[config.mk]
export PLATFORM = ihp-sg13g2
export DESIGN_NAME = alu_driver
export DESIGN_NICKNAME = d
export VERILOG_FILES = /design/src/rtl/alu_driver.sv
export SDC_FILE = /design/constraint.sdc
export NUM_CORES = 1
export LEC_CHECK = 0
export ABC_AREA = 1
export BUFFER_PORTS_ARGS = -buffer_cell sg13g2_buf_2
export CORE_ASPECT_RATIO = 0.7
export CORE_UTILIZATION = 53
export DETAILED_ROUTE_END_ITERATION = 8
export PLACE_DENSITY = 0.84
export RECOVER_POWER = 50
export SLEW_MARGIN = 25
export SYNTH_ARGS = -nofsm -noshare
export SYNTH_HDL_FRONTEND = slang
export SYNTH_SLANG_ARGS = --single-unit
[constraint.sdc]
create_clock -name clk -period 1.6 [get_ports clk]
set_clock_uncertainty 0.15 [all_clocks]
set_input_delay 0.4 -clock clk [delete_from_list [all_inputs] [get_ports clk]]
set_output_delay 0.4 -clock clk [all_outputs]
set_load 0.01 [all_outputs]
[src/rtl/alu_driver.sv]
// rtl/alu_driver.sv - request/response driver for a combinational ALU with settle-delay capture
// Accepts one operation at a time, drives the ALU, captures after SETTLE_CYCLES and holds the response.
module alu_driver #(
  parameter int unsigned SETTLE_CYCLES = 1
) (
  input  logic       clk,
  input  logic       rst,
  input  logic       req_valid,
  output logic       req_ready,
  input  logic       req_a,
  input  logic       req_b,
  input  logic [3:0] req_code,
  input  logic       req_chk,
  input  logic [3:0] req_exp,
  output logic       alu_a,
  output logic       alu_b,
  output logic [3:0] alu_code,
  input  logic [3:0] alu_ans,
  output logic       rsp_valid,
  input  logic       rsp_ready,
  output logic [3:0] rsp_ans,
  output logic [3:0] rsp_code,
  output logic       rsp_mismatch,
  output logic       busy,
  output logic [7:0] txn_count,
  output logic [7:0] err_count
);

  localparam logic [1:0] ST_IDLE   = 2'd0;
  localparam logic [1:0] ST_SETTLE = 2'd1;
  localparam logic [1:0] ST_RESP   = 2'd2;

  // Out-of-range settings are clamped so the counter can never start at zero.
  localparam int unsigned SETTLE_EFF =
    (SETTLE_CYCLES < 1) ? 1 : ((SETTLE_CYCLES > 15) ? 15 : SETTLE_CYCLES);
  localparam logic [3:0] SETTLE_LOAD = 4'(SETTLE_EFF);

  logic [1:0] r_state;
  logic [3:0] r_cnt;
  logic       r_chk;
  logic [3:0] r_exp;
  logic       r_alu_a;
  logic       r_alu_b;
  logic [3:0] r_alu_code;
  logic [3:0] r_rsp_ans;
  logic [3:0] r_rsp_code;
  logic       r_rsp_mm;
  logic [7:0] r_txn;
  logic [7:0] r_err;

  logic w_req_ready;
  logic w_accept;
  logic w_capture;
  logic w_rsp_done;
  logic w_mismatch;

  assign w_req_ready = (r_state == ST_IDLE) && !rst;
  assign w_accept    = req_valid && w_req_ready;
  // Treating a zero count as "last cycle" keeps SETTLE from ever stalling.
  assign w_capture   = (r_state == ST_SETTLE) && (r_cnt <= 4'd1);
  assign w_rsp_done  = (r_state == ST_RESP) && rsp_ready;
  assign w_mismatch  = r_chk && (alu_ans != r_exp);

  always_ff @(posedge clk) begin
    if (rst) begin
      r_state    <= ST_IDLE;
      r_cnt      <= 4'd0;
      r_chk      <= 1'b0;
      r_exp      <= 4'd0;
      r_alu_a    <= 1'b0;
      r_alu_b    <= 1'b0;
      r_alu_code <= 4'd0;
      r_rsp_ans  <= 4'd0;
      r_rsp_code <= 4'd0;
      r_rsp_mm   <= 1'b0;
      r_txn      <= 8'd0;
      r_err      <= 8'd0;
    end else begin
      case (r_state)
        ST_IDLE: begin
          if (w_accept) begin
            r_alu_a    <= req_a;
            r_alu_b    <= req_b;
            r_alu_code <= req_code;
            r_chk      <= req_chk;
            r_exp      <= req_exp;
            r_cnt      <= SETTLE_LOAD;
            r_state    <= ST_SETTLE;
          end
        end
        ST_SETTLE: begin
          r_cnt <= r_cnt - 4'd1;
          if (w_capture) begin
            r_cnt      <= 4'd0;
            r_rsp_ans  <= alu_ans;
            r_rsp_code <= r_alu_code;
            r_rsp_mm   <= w_mismatch;
            r_state    <= ST_RESP;
          end
        end
        ST_RESP: begin
          if (w_rsp_done) begin
            r_txn <= r_txn + 8'd1;
            if (r_rsp_mm && (r_err != 8'hff)) begin
              r_err <= r_err + 8'd1;
            end
            r_state <= ST_IDLE;
          end
        end
        default: begin
          r_state <= ST_IDLE;
        end
      endcase
    end
  end

  assign req_ready    = w_req_ready;
  assign alu_a        = r_alu_a;
  assign alu_b        = r_alu_b;
  assign alu_code     = r_alu_code;
  assign rsp_valid    = (r_state == ST_RESP);
  assign rsp_ans      = r_rsp_ans;
  assign rsp_code     = r_rsp_code;
  assign rsp_mismatch = r_rsp_mm;
  assign busy         = (r_state != ST_IDLE);
  assign txn_count    = r_txn;
  assign err_count    = r_err;

endmodule

[ihp-sg13g2_excerpts/config.mk]
# From ihp-sg13g2/config.mk (excerpt)
# A value set with ?= is a default, which the design's own settings replace.
export DONT_USE_CELLS += \
sg13g2_lgcp_1 \
sg13g2_sighold \
sg13g2_slgcp_1 \
sg13g2_dfrbp_2
export MIN_ROUTING_LAYER    ?= Metal2
export MAX_ROUTING_LAYER    ?= Metal5
[ihp-sg13g2_excerpts/tech.lef]
# From ihp-sg13g2/lef/sg13g2_tech.lef (excerpt)
LAYER Metal1
  TYPE ROUTING ;
  DIRECTION HORIZONTAL ;
  PITCH 0.42 ;
  WIDTH 0.16 ;
END Metal1
LAYER Metal2
  TYPE ROUTING ;
  DIRECTION VERTICAL ;
  PITCH 0.48 ;
  WIDTH 0.20 ;
END Metal2
LAYER Metal3
  TYPE ROUTING ;
  DIRECTION HORIZONTAL ;
  PITCH 0.42 ;
  WIDTH 0.20 ;
END Metal3
LAYER Metal4
  TYPE ROUTING ;
  DIRECTION VERTICAL ;
  PITCH 0.48 ;
  WIDTH 0.20 ;
END Metal4
LAYER Metal5
  TYPE ROUTING ;
  DIRECTION HORIZONTAL ;
  PITCH 0.42 ;
  WIDTH 0.20 ;
END Metal5
# From ihp-sg13g2/lef/sg13g2_stdcell.lef (excerpt)
SITE CoreSite
  CLASS CORE ;
  SIZE 0.48 BY 3.78 ;
END CoreSite
[ihp-sg13g2_excerpts/setRC.tcl]
# From ihp-sg13g2/setRC.tcl (excerpt)
# kohm/um and pF/um, for estimates until the routed wires are extracted.
set_layer_rc -layer Metal2 -resistance 2.53519E-03 -capacitance 1.69121E-04
set_layer_rc -layer Metal3 -resistance 1.54329E-03 -capacitance 1.82832E-04
set_layer_rc -layer Metal4 -resistance 6.31424E-04 -capacitance 1.66454E-04
set_layer_rc -layer Metal5 -resistance 6.84051E-04 -capacitance 8.57431E-05
set_wire_rc -signal -resistance 2.07259E-03 -capacitance 1.73072E-04
set_wire_rc -clock -resistance 2.48603E-03 -capacitance 1.44812E-04
[ihp-sg13g2_excerpts/cells.lib]
/* Excerpt of the cell library that the flow read, with its values unchanged. Cells: for some kinds
   of gate, the type with the most instances after synthesis (run 1). Some cells of the worst setup
   path after synthesis (run 1) are included. Delay tables are given for some arcs of that path, cut
   to the rows and columns near its slews and loads. Further tables are examples, with their first
   few index points only. Other cells, attributes and tables are omitted. */
/* ihp-sg13g2/lib/sg13g2_stdcell_typ_1p20V_25C.lib */
library (sg13g2_stdcell_typ_1p20V_25C) {
  delay_model : table_lookup;
  capacitive_load_unit (1,pf);
  leakage_power_unit : "1pW";
  time_unit : "1ns";
  voltage_unit : "1V";
  input_threshold_pct_fall : 50;
  input_threshold_pct_rise : 50;
  nom_temperature : 25;
  nom_voltage : 1.2;
  output_threshold_pct_fall : 50;
  output_threshold_pct_rise : 50;
  slew_lower_threshold_pct_fall : 20;
  slew_lower_threshold_pct_rise : 20;
  slew_upper_threshold_pct_fall : 80;
  slew_upper_threshold_pct_rise : 80;
  operating_conditions (sg13g2_stdcell_typ_1p20V_25C) {
    process : 1;
    temperature : 25;
    voltage : 1.2;
  }
  lu_table_template (TIMING_DELAY_7x7ds1) {
    variable_1 : input_net_transition;
    variable_2 : total_output_net_capacitance;
  }
  power_lut_template (passive_POWER_7x1ds1) {
    variable_1 : input_transition_time;
  }
  cell (sg13g2_dfrbpq_1) {
    area : 48.9888;
    cell_leakage_power : 510.516;
    pin (Q) {
      direction : "output";
      function : "IQ";
      max_capacitance : 0.3;
    }
    pin (CLK) {
      direction : "input";
      capacitance : 0.00276968;
      internal_power () {
        rise_power (passive_POWER_7x1ds1) {
          index_1 ("0.0186, 0.0966, 0.174");
          values ( \
            "0.0110468, 0.0106605, 0.0106869" \
          );
        }
      }
    }
    pin (D) {
      direction : "input";
      capacitance : 0.00141962;
    }
    pin (RESET_B) {
      direction : "input";
      capacitance : 0.00508666;
    }
    ff (IQ,IQN) {
      clear : "RESET_B'";
      clocked_on : "CLK";
      next_state : "D";
    }
  }
  cell (sg13g2_inv_1) {
    area : 5.4432;
    cell_leakage_power : 63.0032;
    pin (Y) {
      direction : "output";
      function : "!(A)";
      max_capacitance : 0.3;
    }
    pin (A) {
      direction : "input";
      capacitance : 0.00286745;
    }
  }
  cell (sg13g2_nand2_2) {
    area : 10.8864;
    pin (Y) {
      direction : "output";
      function : "!(A*B)";
      max_capacitance : 0.6;
      timing () {
        related_pin : "A";
        timing_sense : negative_unate;
        timing_type : combinational;
        cell_fall (TIMING_DELAY_7x7ds1) {
          index_1 ("0.0186, 0.0966");
          index_2 ("0.001, 0.0468");
          values ( \
            "0.027759, 0.128487", \
            "0.0486642, 0.169885" \
          );
        }
      }
    }
    pin (A) {
      direction : "input";
      capacitance : 0.00559162;
    }
    pin (B) {
      direction : "input";
      capacitance : 0.00571313;
    }
  }
  cell (sg13g2_nand2b_2) {
    area : 14.5152;
    pin (Y) {
      direction : "output";
      function : "!(!A_N*B)";
      max_capacitance : 0.6;
      timing () {
        related_pin : "B";
        timing_sense : negative_unate;
        timing_type : combinational;
        cell_rise (TIMING_DELAY_7x7ds1) {
          index_1 ("0.0186, 0.0966");
          index_2 ("0.001, 0.0468");
          values ( \
            "0.0202435, 0.0865096", \
            "0.0386663, 0.129232" \
          );
        }
      }
    }
    pin (A_N) {
      direction : "input";
      capacitance : 0.00219968;
    }
    pin (B) {
      direction : "input";
      capacitance : 0.00561566;
    }
  }
  cell (sg13g2_nand3_1) {
    area : 9.072;
    pin (Y) {
      direction : "output";
      function : "!(A*B*C)";
      max_capacitance : 0.3;
      timing () {
        related_pin : "A";
        timing_sense : negative_unate;
        timing_type : combinational;
        cell_fall (TIMING_DELAY_7x7ds1) {
          index_1 ("0.0966, 0.174, 0.3294");
          index_2 ("0.001, 0.0234");
          values ( \
            "0.0694206, 0.217081", \
            "0.0856332, 0.252329", \
            "0.108146, 0.311207" \
          );
        }
      }
      timing () {
        related_pin : "C";
        timing_sense : negative_unate;
        timing_type : combinational;
        cell_fall (TIMING_DELAY_7x7ds1) {
          index_1 ("0.0186, 0.0966");
          index_2 ("0.001, 0.0234");
          values ( \
            "0.0571511, 0.192513", \
            "0.0828929, 0.223763" \
          );
        }
      }
    }
    pin (A) {
      direction : "input";
      capacitance : 0.00287977;
    }
    pin (B) {
      direction : "input";
      capacitance : 0.00300949;
    }
    pin (C) {
      direction : "input";
      capacitance : 0.00297917;
    }
  }
  cell (sg13g2_nor2_1) {
    area : 7.2576;
    cell_leakage_power : 82.9235;
    pin (Y) {
      direction : "output";
      function : "!(A+B)";
      max_capacitance : 0.3;
    }
    pin (A) {
      direction : "input";
      capacitance : 0.00304068;
    }
    pin (B) {
      direction : "input";
      capacitance : 0.00291906;
    }
  }
  cell (sg13g2_nor2b_2) {
    area : 12.7008;
    pin (Y) {
      direction : "output";
      function : "!(A+!B_N)";
      max_capacitance : 0.6;
      timing () {
        related_pin : "A";
        timing_sense : negative_unate;
        timing_type : combinational;
        cell_rise (TIMING_DELAY_7x7ds1) {
          index_1 ("0.0966, 0.174");
          index_2 ("0.001, 0.0468");
          values ( \
            "0.0513053, 0.202243", \
            "0.0617032, 0.235822" \
          );
        }
      }
      timing () {
        related_pin : "B_N";
        timing_sense : positive_unate;
        timing_type : combinational;
        cell_rise (TIMING_DELAY_7x7ds1) {
          index_1 ("0.0186, 0.0966, 0.174");
          index_2 ("0.001, 0.0468, 0.078");
          values ( \
            "0.0785573, 0.213982, 0.30378", \
            "0.116584, 0.252127, 0.34221", \
            "0.14183, 0.278166, 0.368214" \
          );
        }
      }
    }
    pin (A) {
      direction : "input";
      capacitance : 0.00567165;
    }
    pin (B_N) {
      direction : "input";
      capacitance : 0.00268047;
    }
  }
  cell (sg13g2_nor3_2) {
    area : 16.3296;
    pin (Y) {
      direction : "output";
      function : "!(A+B+C)";
      max_capacitance : 0.6;
      timing () {
        related_pin : "C";
        timing_sense : negative_unate;
        timing_type : combinational;
        cell_rise (TIMING_DELAY_7x7ds1) {
          index_1 ("0.0966, 0.174");
          index_2 ("0.001, 0.0468");
          values ( \
            "0.0695274, 0.282839", \
            "0.0837911, 0.313448" \
          );
        }
      }
    }
    pin (A) {
      direction : "input";
      capacitance : 0.00575969;
    }
    pin (B) {
      direction : "input";
      capacitance : 0.0057518;
    }
    pin (C) {
      direction : "input";
      capacitance : 0.00557185;
    }
  }
  cell (sg13g2_o21ai_1) {
    area : 9.072;
    cell_leakage_power : 126.64;
    pin (Y) {
      direction : "output";
      function : "!((A1+A2)*B1)";
      max_capacitance : 0.3;
    }
    pin (A1) {
      direction : "input";
      capacitance : 0.00337155;
    }
    pin (A2) {
      direction : "input";
      capacitance : 0.0033406;
    }
    pin (B1) {
      direction : "input";
      capacitance : 0.00320963;
    }
  }
}
# == After elaboration in Yosys (flattened, before gate mapping) ==
# Cells that the tools add are included.
# totals
reg_bits,42
latchBits,0
mem_bits_rw,0
mem_bits_ro,0
in_bits,19
output_inout_bits,34
wordCells,46
memories,0
# classes
add_sub_neg,3
n_mul,0
div_mod_pow,0
magnitude_cmp,1
n_eq_ne,7
shift,0
muxes,7
bitwise_logic,0
reduce_logical,16
# ops
op,n
adder 8 x 1 -> 8 bit (second input constant),2
2-to-1 mux 4 bit,2
!= test 8 bit (second input constant),1
case mux 4 bit (2 select lines),1
AND reduction 2 bit,4
logical AND 1 bit,6
2-to-1 mux 2 bit,3
case mux 2 bit (3 select lines),1
AND reduction 3 bit,2
less-or-equal comparator 4 x 1 -> 1 bit (second input constant),1
!= test 2 bit (second input constant),2
!= test 4 bit,1
nonzero test 2 bit,2
subtractor 4 x 1 -> 4 bit (second input constant),1
== test 2 x 1 -> 1 bit (second input constant),1
== test 2 bit (second input constant),1
logical NOT 2 bit,1
!= test 2 x 1 -> 1 bit (second input constant),1
logical NOT 1 bit,1

# == Depth between registers and ports, before layout ==
# Gate-level depths: netlist (run 1).
# depth
word_depth,5
mapped_depth,9
depth_no_buf,9

# == Worst setup path after synthesis (run 1) ==
# OpenSTA, ideal clock, no wires.
# synth_timing
kind,in2reg
start,input port rsp_ready
end,"register r_txn[7], in the netlist txn_count[7]"
t_arrival_ns,1.063
required_time_ns,1.330
path_slack_ns,0.268
stages,7
path_cell_list,nand3_1 > nor3_2 > nand3_1 > nor2b_2 > nand2_2 > nand2b_2 > nor2b_2
# synth_via
elab_chain_len,2
# synth_lines
item,line,rtl
from (decl),20,"input logic rsp_ready,"
logical AND 1 bit,61,assign w_rsp_done = (r_state == ST_RESP) && rsp_ready;
AND reduction 2 bit (no source line),-,
to (signal assigned),103,r_txn <= r_txn + 8'd1;
to (decl),48,logic [7:0] r_txn;
# Every way passes these cells.
# A chain may end at the register's enable or synchronous reset.

# == Worst setup path after layout (run 1) ==
# layout_timing
start,"register r_err[0], in the netlist err_count[0]"
end,"register r_err[4], in the netlist err_count[4]"
# layout_via
elab_chain_len,3
# layout_lines
item,line,rtl
from (decl),49,logic [7:0] r_err;
from (signal assigned),105,r_err <= r_err + 8'd1;
"parallel branches: the longest is 3 deep, another holds adder 8 x 1 -> 8 bit",-,
# Several ways; the timed one is not identified.

# == Cells and area after synthesis (run 1), for the excerpt's cell types ==
# synth_cells_by_type
lib_cell,n,total_area_um2
dfrbpq_1,42,2057.5
inv_1,36,196.0
o21ai_1,24,217.7
nor2_1,24,174.2
nand3_1,21,190.5
nand2_2,3,32.7
nor3_2,2,32.7
nor2b_2,2,25.4
nand2b_2,1,14.5
other types (13),73,669.5
total,228,3610.7

# == Worst setup path after synthesis (run 1), arc by arc ==
# OpenSTA, ideal clock, no wires.
# synth_launch
kind,in2reg
port_arrival_ns,0.4000
# synth_path_arcs
lib_cell,pins,edges,input_slew_ns,load_cap_pF,cell_delay_ns,out_arrival_ns
nand3_1,C->Y,rise->fall,0.0000,0.0139,0.1283,0.5283
nor3_2,C->Y,fall->rise,0.1383,0.0118,0.1298,0.6581
nand3_1,A->Y,rise->fall,0.1252,0.0083,0.1260,0.7841
nor2b_2,A->Y,fall->rise,0.1072,0.0146,0.0985,0.8826
nand2_2,A->Y,rise->fall,0.0906,0.0084,0.0663,0.9490
nand2b_2,B->Y,fall->rise,0.0497,0.0027,0.0304,0.9794
nor2b_2,B_N->Y,rise->rise,0.0257,0.0014,0.0832,1.0626
# synth_capture
t_arrival_ns,1.0626
required_time_ns,1.3305
path_slack_ns,0.2678

==> results.yml, run 1 <==
final_layout:
  number_of_fill_cells_in_the_layout: 332
  antenna_cells_inserted: 0
  area_grow_syn2layout_pct: 25.6
  multi_input_gate_area_in_the_final_layout_mm2: 0.00127
  register_area_mm2: 0.00206
  post_route_cells_drive_above_1_share_pct: 11.7
  nets: 357
  most-common-layout-cells: "sg13g2_inv_1, sg13g2_dfrbpq_1, sg13g2_tiehi, sg13g2_buf_1"
  final_area_mm2: 0.00454
die:
  die-area_mm2: 0.0139
  overall_die_height_um: 104
  fp-row-count: 17
  floorplan.initialDensity_pct: 57.4
  x_dimension_of_the_die_um: 134
  io_pins: 53
  design.core.area_mm2: 0.00629
  tap_cells: 0
placement:
  placed_area_mm2: 0.00444
  port_buffers: 52
  place_hpwl_mm: 5.15
  place_congestion: 0.479
outcome:
  run_status: "complete, no violations"
worst_setup_path:
  crit_path_max_fanout: 8
  critical_path_data_required_time_ns: 1.54
  end_kind: "flop"
  arrival_ns: 1.30
  setup.worst_path.class: "reg2reg"
  critPathLaunchType: "flop"
power:
  ir_drop_v: 0.00307
  pwr_density_mw_per_mm2: 466
  leakagePower_uw: 0.123
clock_tree:
  post-cts-setup-buffer-count: 0
  clock_tree_from_tritoncts: "built"
  cts.repair.resized: 0
  clk-insertion-delay-late_ns: 0.23
  cts.htree.levels: 3
  clk_root_buffer_cell: "sg13g2_buf_4"
  clk_transition_reported_paths_ns: 0.04
  cts_num_sinks: 42
  cts_max_path_buffers: 2
  hold_buffers: 0
  cts_inserted_buffers: 9
drt:
  routed-via-count: 1666
  drt.antenna.violating_nets: 0
  route.metal3.wl_mm: 2.67
  metal2_length_mm: 3.52
  routedWlPerCell_um: 18.3
  drt-total-wl_mm: 6.25
  routed-wl-metal4_um: 59
  drt-initial-drc-count: 101
  drtPass1Iterations: 4
  dr.max_layer_used: "Metal4"
  viasPerCell: 4.87
  drcViolationCount: 0
sta:
  tightest_hold_margin_ns: 0.135
  report.final.hold_viol_count: 0
  setup-violations-final: 0
  final.period_utilization_pct: 84.6
  relSlewSlack_pct: 90.9
  drv_fanout: 0
  worstMarginPinSlew_ns: 0.228
  max_freq_ghz: 0.739
  tns_ns: 0
  final_max_slew_viol_count: 0
  fin_crit_ns: 1.35
  setup_repair_after_global_routing_missed_its_margin: "no"
synth:
  syn_inst: 228
  netlist_area_mm2: 0.00361
  synth.ff_latch_count: 42
  synth_seq_area_share_pct: 57.0
  syn_avg_cell_area_um2: 15.8
  ys_warn_count: 1
  synth_cell_types: 22
global_route:
  grt_pass1_vias: 1792
  grt_pass1_wl_mm: 10.5
  groute.usage.overall_pct: 6.74
  largest_net_degree_at_the_start_of_global_routing: 9
  grt_antenna_before_repair: 0
  grt_remaining_overflow: 0
flow_run:
  drv_cap: 0
worst_hold_path:
  worst_hold_path_type: "reg2reg"
==> sequential cells by signal (all words and copies together), names as in the netlist <==
signal	flops
alu_b	1
r_exp	4
r_cnt	4
r_state	2
r_chk	1
alu_code	4
rsp_code	4
txn_count	8
rsp_ans	4
rsp_mismatch	1
alu_a	1
err_count	8
==> final cells by class <==
| cell class | count | share of cell area [%] |
|---|---|---|
| clock buffers | 9 | 2.88 |
| flip-flops and latches | 42 | 45.4 |
| clock inverters | 6 | 0.720 |
| multi-input cells | 140 | 28.0 |
| repair buffers | 65 | 11.6 |
| inverters | 38 | 4.72 |
| tie cells | 42 | 6.72 |
==> worst paths after layout <==
| kind | from | endpoint | slack [ns] | cells after the start |
|---|---|---|---|---|
| setup / recovery | err_count[0]$_SDFFE_PP0P_ | err_count[4]$_SDFFE_PP0P_ | 0.25 | 7 |
| hold / removal | rsp_ans[2]$_SDFFE_PP0P_ | rsp_ans[2]$_SDFFE_PP0P_ | 0.14 | 2 |
| setup reg to reg | err_count[0]$_SDFFE_PP0P_ | err_count[4]$_SDFFE_PP0P_ | 0.25 | 7 |
| hold reg to reg | rsp_ans[2]$_SDFFE_PP0P_ | rsp_ans[2]$_SDFFE_PP0P_ | 0.14 | 2 |
==> power breakdown <==
part / switching (µW) / internal, µW
Clock: 231 / 218
Combinational: 95.0 / 60.8
Sequential: 21.8 / 1490
==> worst max-delay path: stages, from the launching register on <==
cell and delay, ns:
sg13g2_dfrbpq_1 0.24, sg13g2_nand3_1 0.19, sg13g2_nor3_2 0.15, sg13g2_nand4_1 0.12
sg13g2_buf_1 0.16, sg13g2_nand2_2 0.07, sg13g2_nand2_1 0.05, sg13g2_a21oi_1 0.08
==> per-layer routing <==
| layer | vias to the layer above | track usage, % |
|---|---|---|
| Metal1 | 949 | - |
| Metal3 | 21 | 10.9 |
| Metal2 | 696 | 16.8 |
| Metal5 | - | 0 |
| Metal4 | 0 | 0 |
==> logic make-up after synthesis <==
kind of cell | after synthesis | share of synthesized area [%]
AND/OR/NAND/NOR | 87 | 20.8
flip-flops | 42 | 57.0
XOR/XNOR | 8 | 3.22
buffers and inverters | 45 | 7.39
other | 1 | 0.201
AO/OA/AOI/OAI | 45 | 11.5
==> metrics by stage <==
stage	power, µW	cells	utilization, %	setup slack (ns)
6_report	2110	342	72.1	0.247
5_1_grt	2200	342	72.1	0.119
4_1_cts	2130	342	73.1	0.240
3_5_place_dp	1690	327	70.5	0.120
3_3_place_gp	1680	327	70.5	0.158
2_1_floorplan	1610	269	-	0.268
==> Yosys cell counts (all sizes together) <==
cell	instances	area [µm²]
nand4	2	21.8
nor3	11	114
nor2b	6	61.7
a221oi	1	14.5
a21oi	20	181
tiehi	1	7.26
xnor2	8	116
nand2	21	163
buf	7	52.6
nand3	21	191
inv	38	214
dfrbpq	42	2060
nand2b	2	23.6
nor2	24	174
o21ai	24	218
Power figures use the tool's default switching activity.
==> run 2, diff against run 1 <==
clock period = 1.3 ns   (was 1.6 ns; I/O delays follow)
==> results.yml, run 2 (synthesis results as in run 1) <==
outcome:
  run_status: "complete, no violations"
placement:
  place_congestion: 0.476
  placed_cells: 337
  port_buffers: 52
  place_hpwl_mm: 5.37
global_route:
  largest_net_degree_at_the_start_of_global_routing: 9
  grt_antenna_before_repair: 0
  grt_pass1_wl_mm: 10.7
  groute.usage.overall_pct: 6.95
  grt_pass1_vias: 1791
  grt_remaining_overflow: 0
final_layout:
  final_core_util_pct: 74.0
  area_grow_syn2layout_pct: 28.9
  most-common-layout-cells: "sg13g2_buf_1, sg13g2_inv_1, sg13g2_tiehi, sg13g2_dfrbpq_1, sg13g2_buf_2"
  nets: 370
  antenna_cells_inserted: 0
  number_of_fill_cells_in_the_layout: 334
  layout.cells.most_common: "sg13g2_buf_1"
  final-instance-count-excl-fill: 355
  post_route_cells_drive_above_1_share_pct: 14.4
worst_setup_path:
  setup.worst_path.class: "reg2reg"
  arrival_ns: 1.16
  end_kind: "flop"
  critPathLaunchType: "flop"
  slowest_stage: "sg13g2_nor3_1"
  critical_path_data_required_time_ns: 1.25
  path_cells: "nor3_1 -> nand2_2 -> buf_1 -> o21ai_1 -> a21oi_1"
  critPathMaxStageDelay_ns: 0.22
  crit_path_max_fanout: 7
sta:
  drv_fanout: 0
  report.final.hold_viol_count: 0
  fin_crit_ns: 1.21
  relSlewSlack_pct: 90.7
  setup-violations-final: 0
  tns_ns: 0
  worstMarginPinSlew_ns: 0.234
  final_max_slew_viol_count: 0
  tightest_hold_margin_ns: 0.105
  final.period_utilization_pct: 92.7
  setup_repair_after_global_routing_missed_its_margin: "no"
  max_freq_ghz: 0.829
power:
  ir_drop_v: 0.00455
  leakagePower_uw: 0.114
  pwr_density_mw_per_mm2: 560
clock_tree:
  clk-insertion-delay-late_ns: 0.23
  cts_inserted_buffers: 9
  clk_root_buffer_cell: "sg13g2_buf_4"
  cts_max_path_buffers: 2
  cts_num_sinks: 42
  hold_buffers: 0
  clock_tree_from_tritoncts: "built"
  clk_transition_reported_paths_ns: 0.05
  cts.htree.levels: 3
drt:
  routedWlPerCell_um: 18.3
  routed-via-count: 1774
  drt-total-wl_mm: 6.51
  route.metal3.wl_mm: 2.71
  drt-initial-drc-count: 93
  drt.antenna.violating_nets: 0
  drtPass1Iterations: 4
  drcViolationCount: 0
  metal2_length_mm: 3.64
  routed-wl-metal4_um: 162
  viasPerCell: 5.00
worst_hold_path:
  worst_hold_path_type: "in2reg"
die:
  design.core.area_mm2: 0.00629
  x_dimension_of_the_die_um: 134
  fp-row-count: 17
  die-area_mm2: 0.0139
  io_pins: 53
  tap_cells: 0
  overall_die_height_um: 104
  floorplan.initialDensity_pct: 57.4
flow_run:
  drv_cap: 0
[run 2: cell types whose count changed in the layout (fill, tap and decap cells not counted)]
cell and delta:
sg13g2_buf_8 -1, sg13g2_nor2_2 +1, sg13g2_dfrbpq_1 -1, sg13g2_buf_1 +7, sg13g2_buf_2 +6, sg13g2_buf_4 +1, sg13g2_nand2_2 +1, sg13g2_nor3_2 +2
sg13g2_dfrbpq_2 +1, sg13g2_nor2_1 -1, sg13g2_nor3_1 -2, sg13g2_nand2_1 -1
[run 2: cell type report]
| class | instances | area [µm²] | area share [%] |
|---|---|---|---|
| multi-input combinational | 140 | 1290 | 27.7 |
| tie | 42 | 305 | 6.55 |
| inverter | 38 | 214 | 4.60 |
| clock buffer | 9 | 131 | 2.81 |
| sequential | 42 | 2060 | 44.2 |
| clock inverter | 6 | 32.7 | 0.701 |
| timing repair buffer | 78 | 624 | 13.4 |
[run 2: through the flow]
step	total power [µW]	instance area (µm²)	setup WS (ns)
after floorplan	1990	3910	0.0428
after global placement	2070	4510	0.0268
after detailed placement	2080	4510	-0.0356
after CTS	2630	4670	0.0725
after global routing	2710	4660	0.00329
final	2610	4660	0.0943
[run 2: power breakdown]
| part | internal [µW] | total (µW) | switching, µW |
|---|---|---|---|
| clock | 268 | 553 | 285 |
| combinational | 77.7 | 199 | 122 |
| sequential | 1830 | 1860 | 26.2 |
| total | 2170 | 2610 | 433 |
[run 2: critical path: cells and delay by family, from the launching register on]
family / cells / cell delay [ns]
AOI/OAI and AO/OA: 2 / 0.17
buffers and inverters: 1 / 0.18
DFF: 1 / 0.20
and+or+nand+nor: 2 / 0.37
[run 2: repair_timing]
action                                  CTS  global route
setup buffers                             0             3
endpoints found under the hold margin     0             0
endpoints found under the setup margin    0             9
gates resized for setup                   0             4
[run 2: metal layers]
metal / part of all wire, % / vias to the layer above / global-route usage (%)
Metal5: 0 / - / 0
Metal3: 42 / 36 / 10.6
Metal1: - / 977 / -
Metal2: 56 / 761 / 18.1
Metal4: 2.5 / 0 / 0
[run 2: final timing paths]
kind	from	to	slack (ns)	depth (start not counted)
min	rst	r_state[0]$_SDFFE_PP0P_	0.10	2
max	r_cnt[2]$_SDFFE_PP0P_	rsp_code[1]$_SDFFE_PP0P_	0.09	5
min reg2reg	rsp_ans[2]$_SDFFE_PP0P_	rsp_ans[2]$_SDFFE_PP0P_	0.13	2
max reg2reg	r_cnt[2]$_SDFFE_PP0P_	rsp_code[1]$_SDFFE_PP0P_	0.09	5
==> run 3, diff against run 2 <==
CORE_MARGIN = 22   (was unset)
CORE_UTILIZATION = 35   (was 53)
PLACE_DENSITY = 0.6   (was 0.84)
==> results.yml, run 3 (synthesis results as in run 1) <==
drt:
  drtPass1Iterations: 4
  drt-initial-drc-count: 62
  routed-via-count: 1709
  drcViolationCount: 0
  drt-total-wl_mm: 6.95
  drt.antenna.violating_nets: 0
  viasPerCell: 4.72
  routedWlPerCell_um: 19.2
clock_tree:
  clk-insertion-delay-late_ns: 0.23
  cts_max_path_buffers: 2
  cts.htree.levels: 3
  clk_transition_reported_paths_ns: 0.04
  clk_root_buffer_cell: "sg13g2_buf_4"
  cts_num_sinks: 42
  hold_buffers: 0
  cts_inserted_buffers: 9
  clock_tree_from_tritoncts: "built"
worst_setup_path:
  crit-reg2reg-launch: "err_count[2]$_SDFFE_PP0P_"
  crit_path_max_fanout: 3
  critPathLaunchType: "flop"
  crit-reg2reg-capture: "err_count[4]$_SDFFE_PP0P_"
  arrival_ns: 0.74
  setup.worst_path.class: "reg2out"
  critical_path_data_required_time_ns: 0.82
  end_kind: "primary output"
  ff2ff_setup_slack_ns: 0.10
  worst-r2r-cell-count: 7
final_layout:
  final-instance-count-excl-fill: 362
  layout.cells.most_common: "sg13g2_buf_1"
  number_of_fill_cells_in_the_layout: 648
  area_grow_syn2layout_pct: 31.5
  nets: 377
  multi_input_gate_area_in_the_final_layout_mm2: 0.00129
  antenna_cells_inserted: 0
  post_route_cells_drive_above_1_share_pct: 15.5
  register_area_mm2: 0.00206
  most-common-layout-cells: "sg13g2_buf_1, sg13g2_inv_1, sg13g2_tiehi, sg13g2_dfrbpq_1, sg13g2_buf_2"
die:
  tap_cells: 0
  floorplan.initialDensity_pct: 35.9
  die-area_mm2: 0.0213
  design.core.area_mm2: 0.0101
  io_pins: 53
  overall_die_height_um: 129
  fp-row-count: 22
  x_dimension_of_the_die_um: 165
worst_hold_path:
  hold_path.startpoint: "req_exp[3]"
  worst_hold_path_type: "in2reg"
  hold_path_end: "r_exp[3]$_SDFFE_PP0P_"
  hold-path-cell-count: 3
global_route:
  groute.usage.overall_pct: 4.74
  grt_remaining_overflow: 0
  grt_pass1_wl_mm: 10.9
  largest_net_degree_at_the_start_of_global_routing: 9
  grt_antenna_before_repair: 0
  grt_pass1_vias: 1819
sta:
  final.period_utilization_pct: 93.3
  final_max_slew_viol_count: 0
  max_freq_ghz: 0.825
  report.final.hold_viol_count: 0
  relSlewSlack_pct: 90.9
  worstMarginPinSlew_ns: 0.228
  fin_crit_ns: 1.21
  drv_fanout: 0
  setup-violations-final: 0
power:
  leakagePower_uw: 0.342
  power_total_uw: 2620
  ir_drop_v: 0.00573
  pwr_density_mw_per_mm2: 552
placement:
  place_hpwl_mm: 5.68
  placed_cells: 343
  place_congestion: 0.502
  port_buffers: 52
outcome:
  run_status: "complete, no violations"
flow_run:
  drv_cap: 0
==> run 3: cell types whose count changed in the layout (fill, tap and decap cells not counted), sizes merged <==
cell and change:
buf +7
==> run 3: critical path, stage by stage, from the launching register on <==
cell	delay, ns
sg13g2_dfrbpq_1	0.21
sg13g2_nor2_1	0.07
sg13g2_inv_1	0.07
sg13g2_nor2_1	0.06
sg13g2_buf_2	0.09
==> run 3: how the worst max path moves through the flow <==
stage	startpoint	slack [ns]	to
CTS	err_count[2]$_SDFFE_PP0P_	0.02	err_count[4]$_SDFFE_PP0P_
detailed placement	rsp_ready	-0.04	txn_count[7]$_SDFFE_PP0P_
global route	err_count[2]$_SDFFE_PP0P_	-0.002	err_count[1]$_SDFFE_PP0P_
global placement	rsp_ready	-0.004	txn_count[7]$_SDFFE_PP0P_
finish	r_state[0]$_SDFFE_PP0P_	0.09	req_ready
floorplan	rsp_ready	0.04	txn_count[7]$_SDFFE_PP0P_
==> run 3: per-layer routing <==
metal	vias up	wire (µm)	GRT usage (%)	part of all wire, %
Metal3	19	3310	8.23	48
Metal2	694	3590	11.1	52
Metal4	0	54	0	0.78
Metal5	-	0	0	0
Metal1	996	-	-	-
==> run 3: repair_timing <==
action                                  in CTS  in global routing
resized for setup                            0                  5
hold endpoints to repair                     0                  0
setup buffers                                0                  4
endpoints found under the setup margin       0                  8
==> run 3: cell type report <==
class / instances / share of cell area (%)
sequential: 42 / 43.4
inverter: 38 / 4.51
clock buffer: 9 / 2.75
timing repair buffer: 85 / 15.0
clock inverter: 6 / 0.688
multi-input combinational: 140 / 27.2
tie: 42 / 6.42
==> run 3: per-stage QoR <==
| stage | utilization [%] | setup TNS (ns) | hold slack (ns) | worst slack, ns | instance area, µm² |
|---|---|---|---|---|---|
| 6_report | 47.2 | 0 | 0.121 | 0.0874 | 4750 |
| 4_1_cts | 47.2 | 0 | 0.105 | 0.0234 | 4750 |
| 5_1_grt | 47.2 | -0.00211 | 0.0995 | -0.00211 | 4750 |
| 3_5_place_dp | 45.6 | -0.167 | 0.128 | -0.0407 | 4590 |
| 2_1_floorplan | - | 0 | 0.123 | 0.0428 | 3910 |
| 3_3_place_gp | 45.6 | -0.00490 | 0.126 | -0.00375 | 4590 |
==> run 3: report_power, final <==
group | internal [µW] | switching, µW
Clock | 268 | 288
Combinational | 85.5 | 123
Sequential | 1830 | 27.8
Total | 2180 | 439
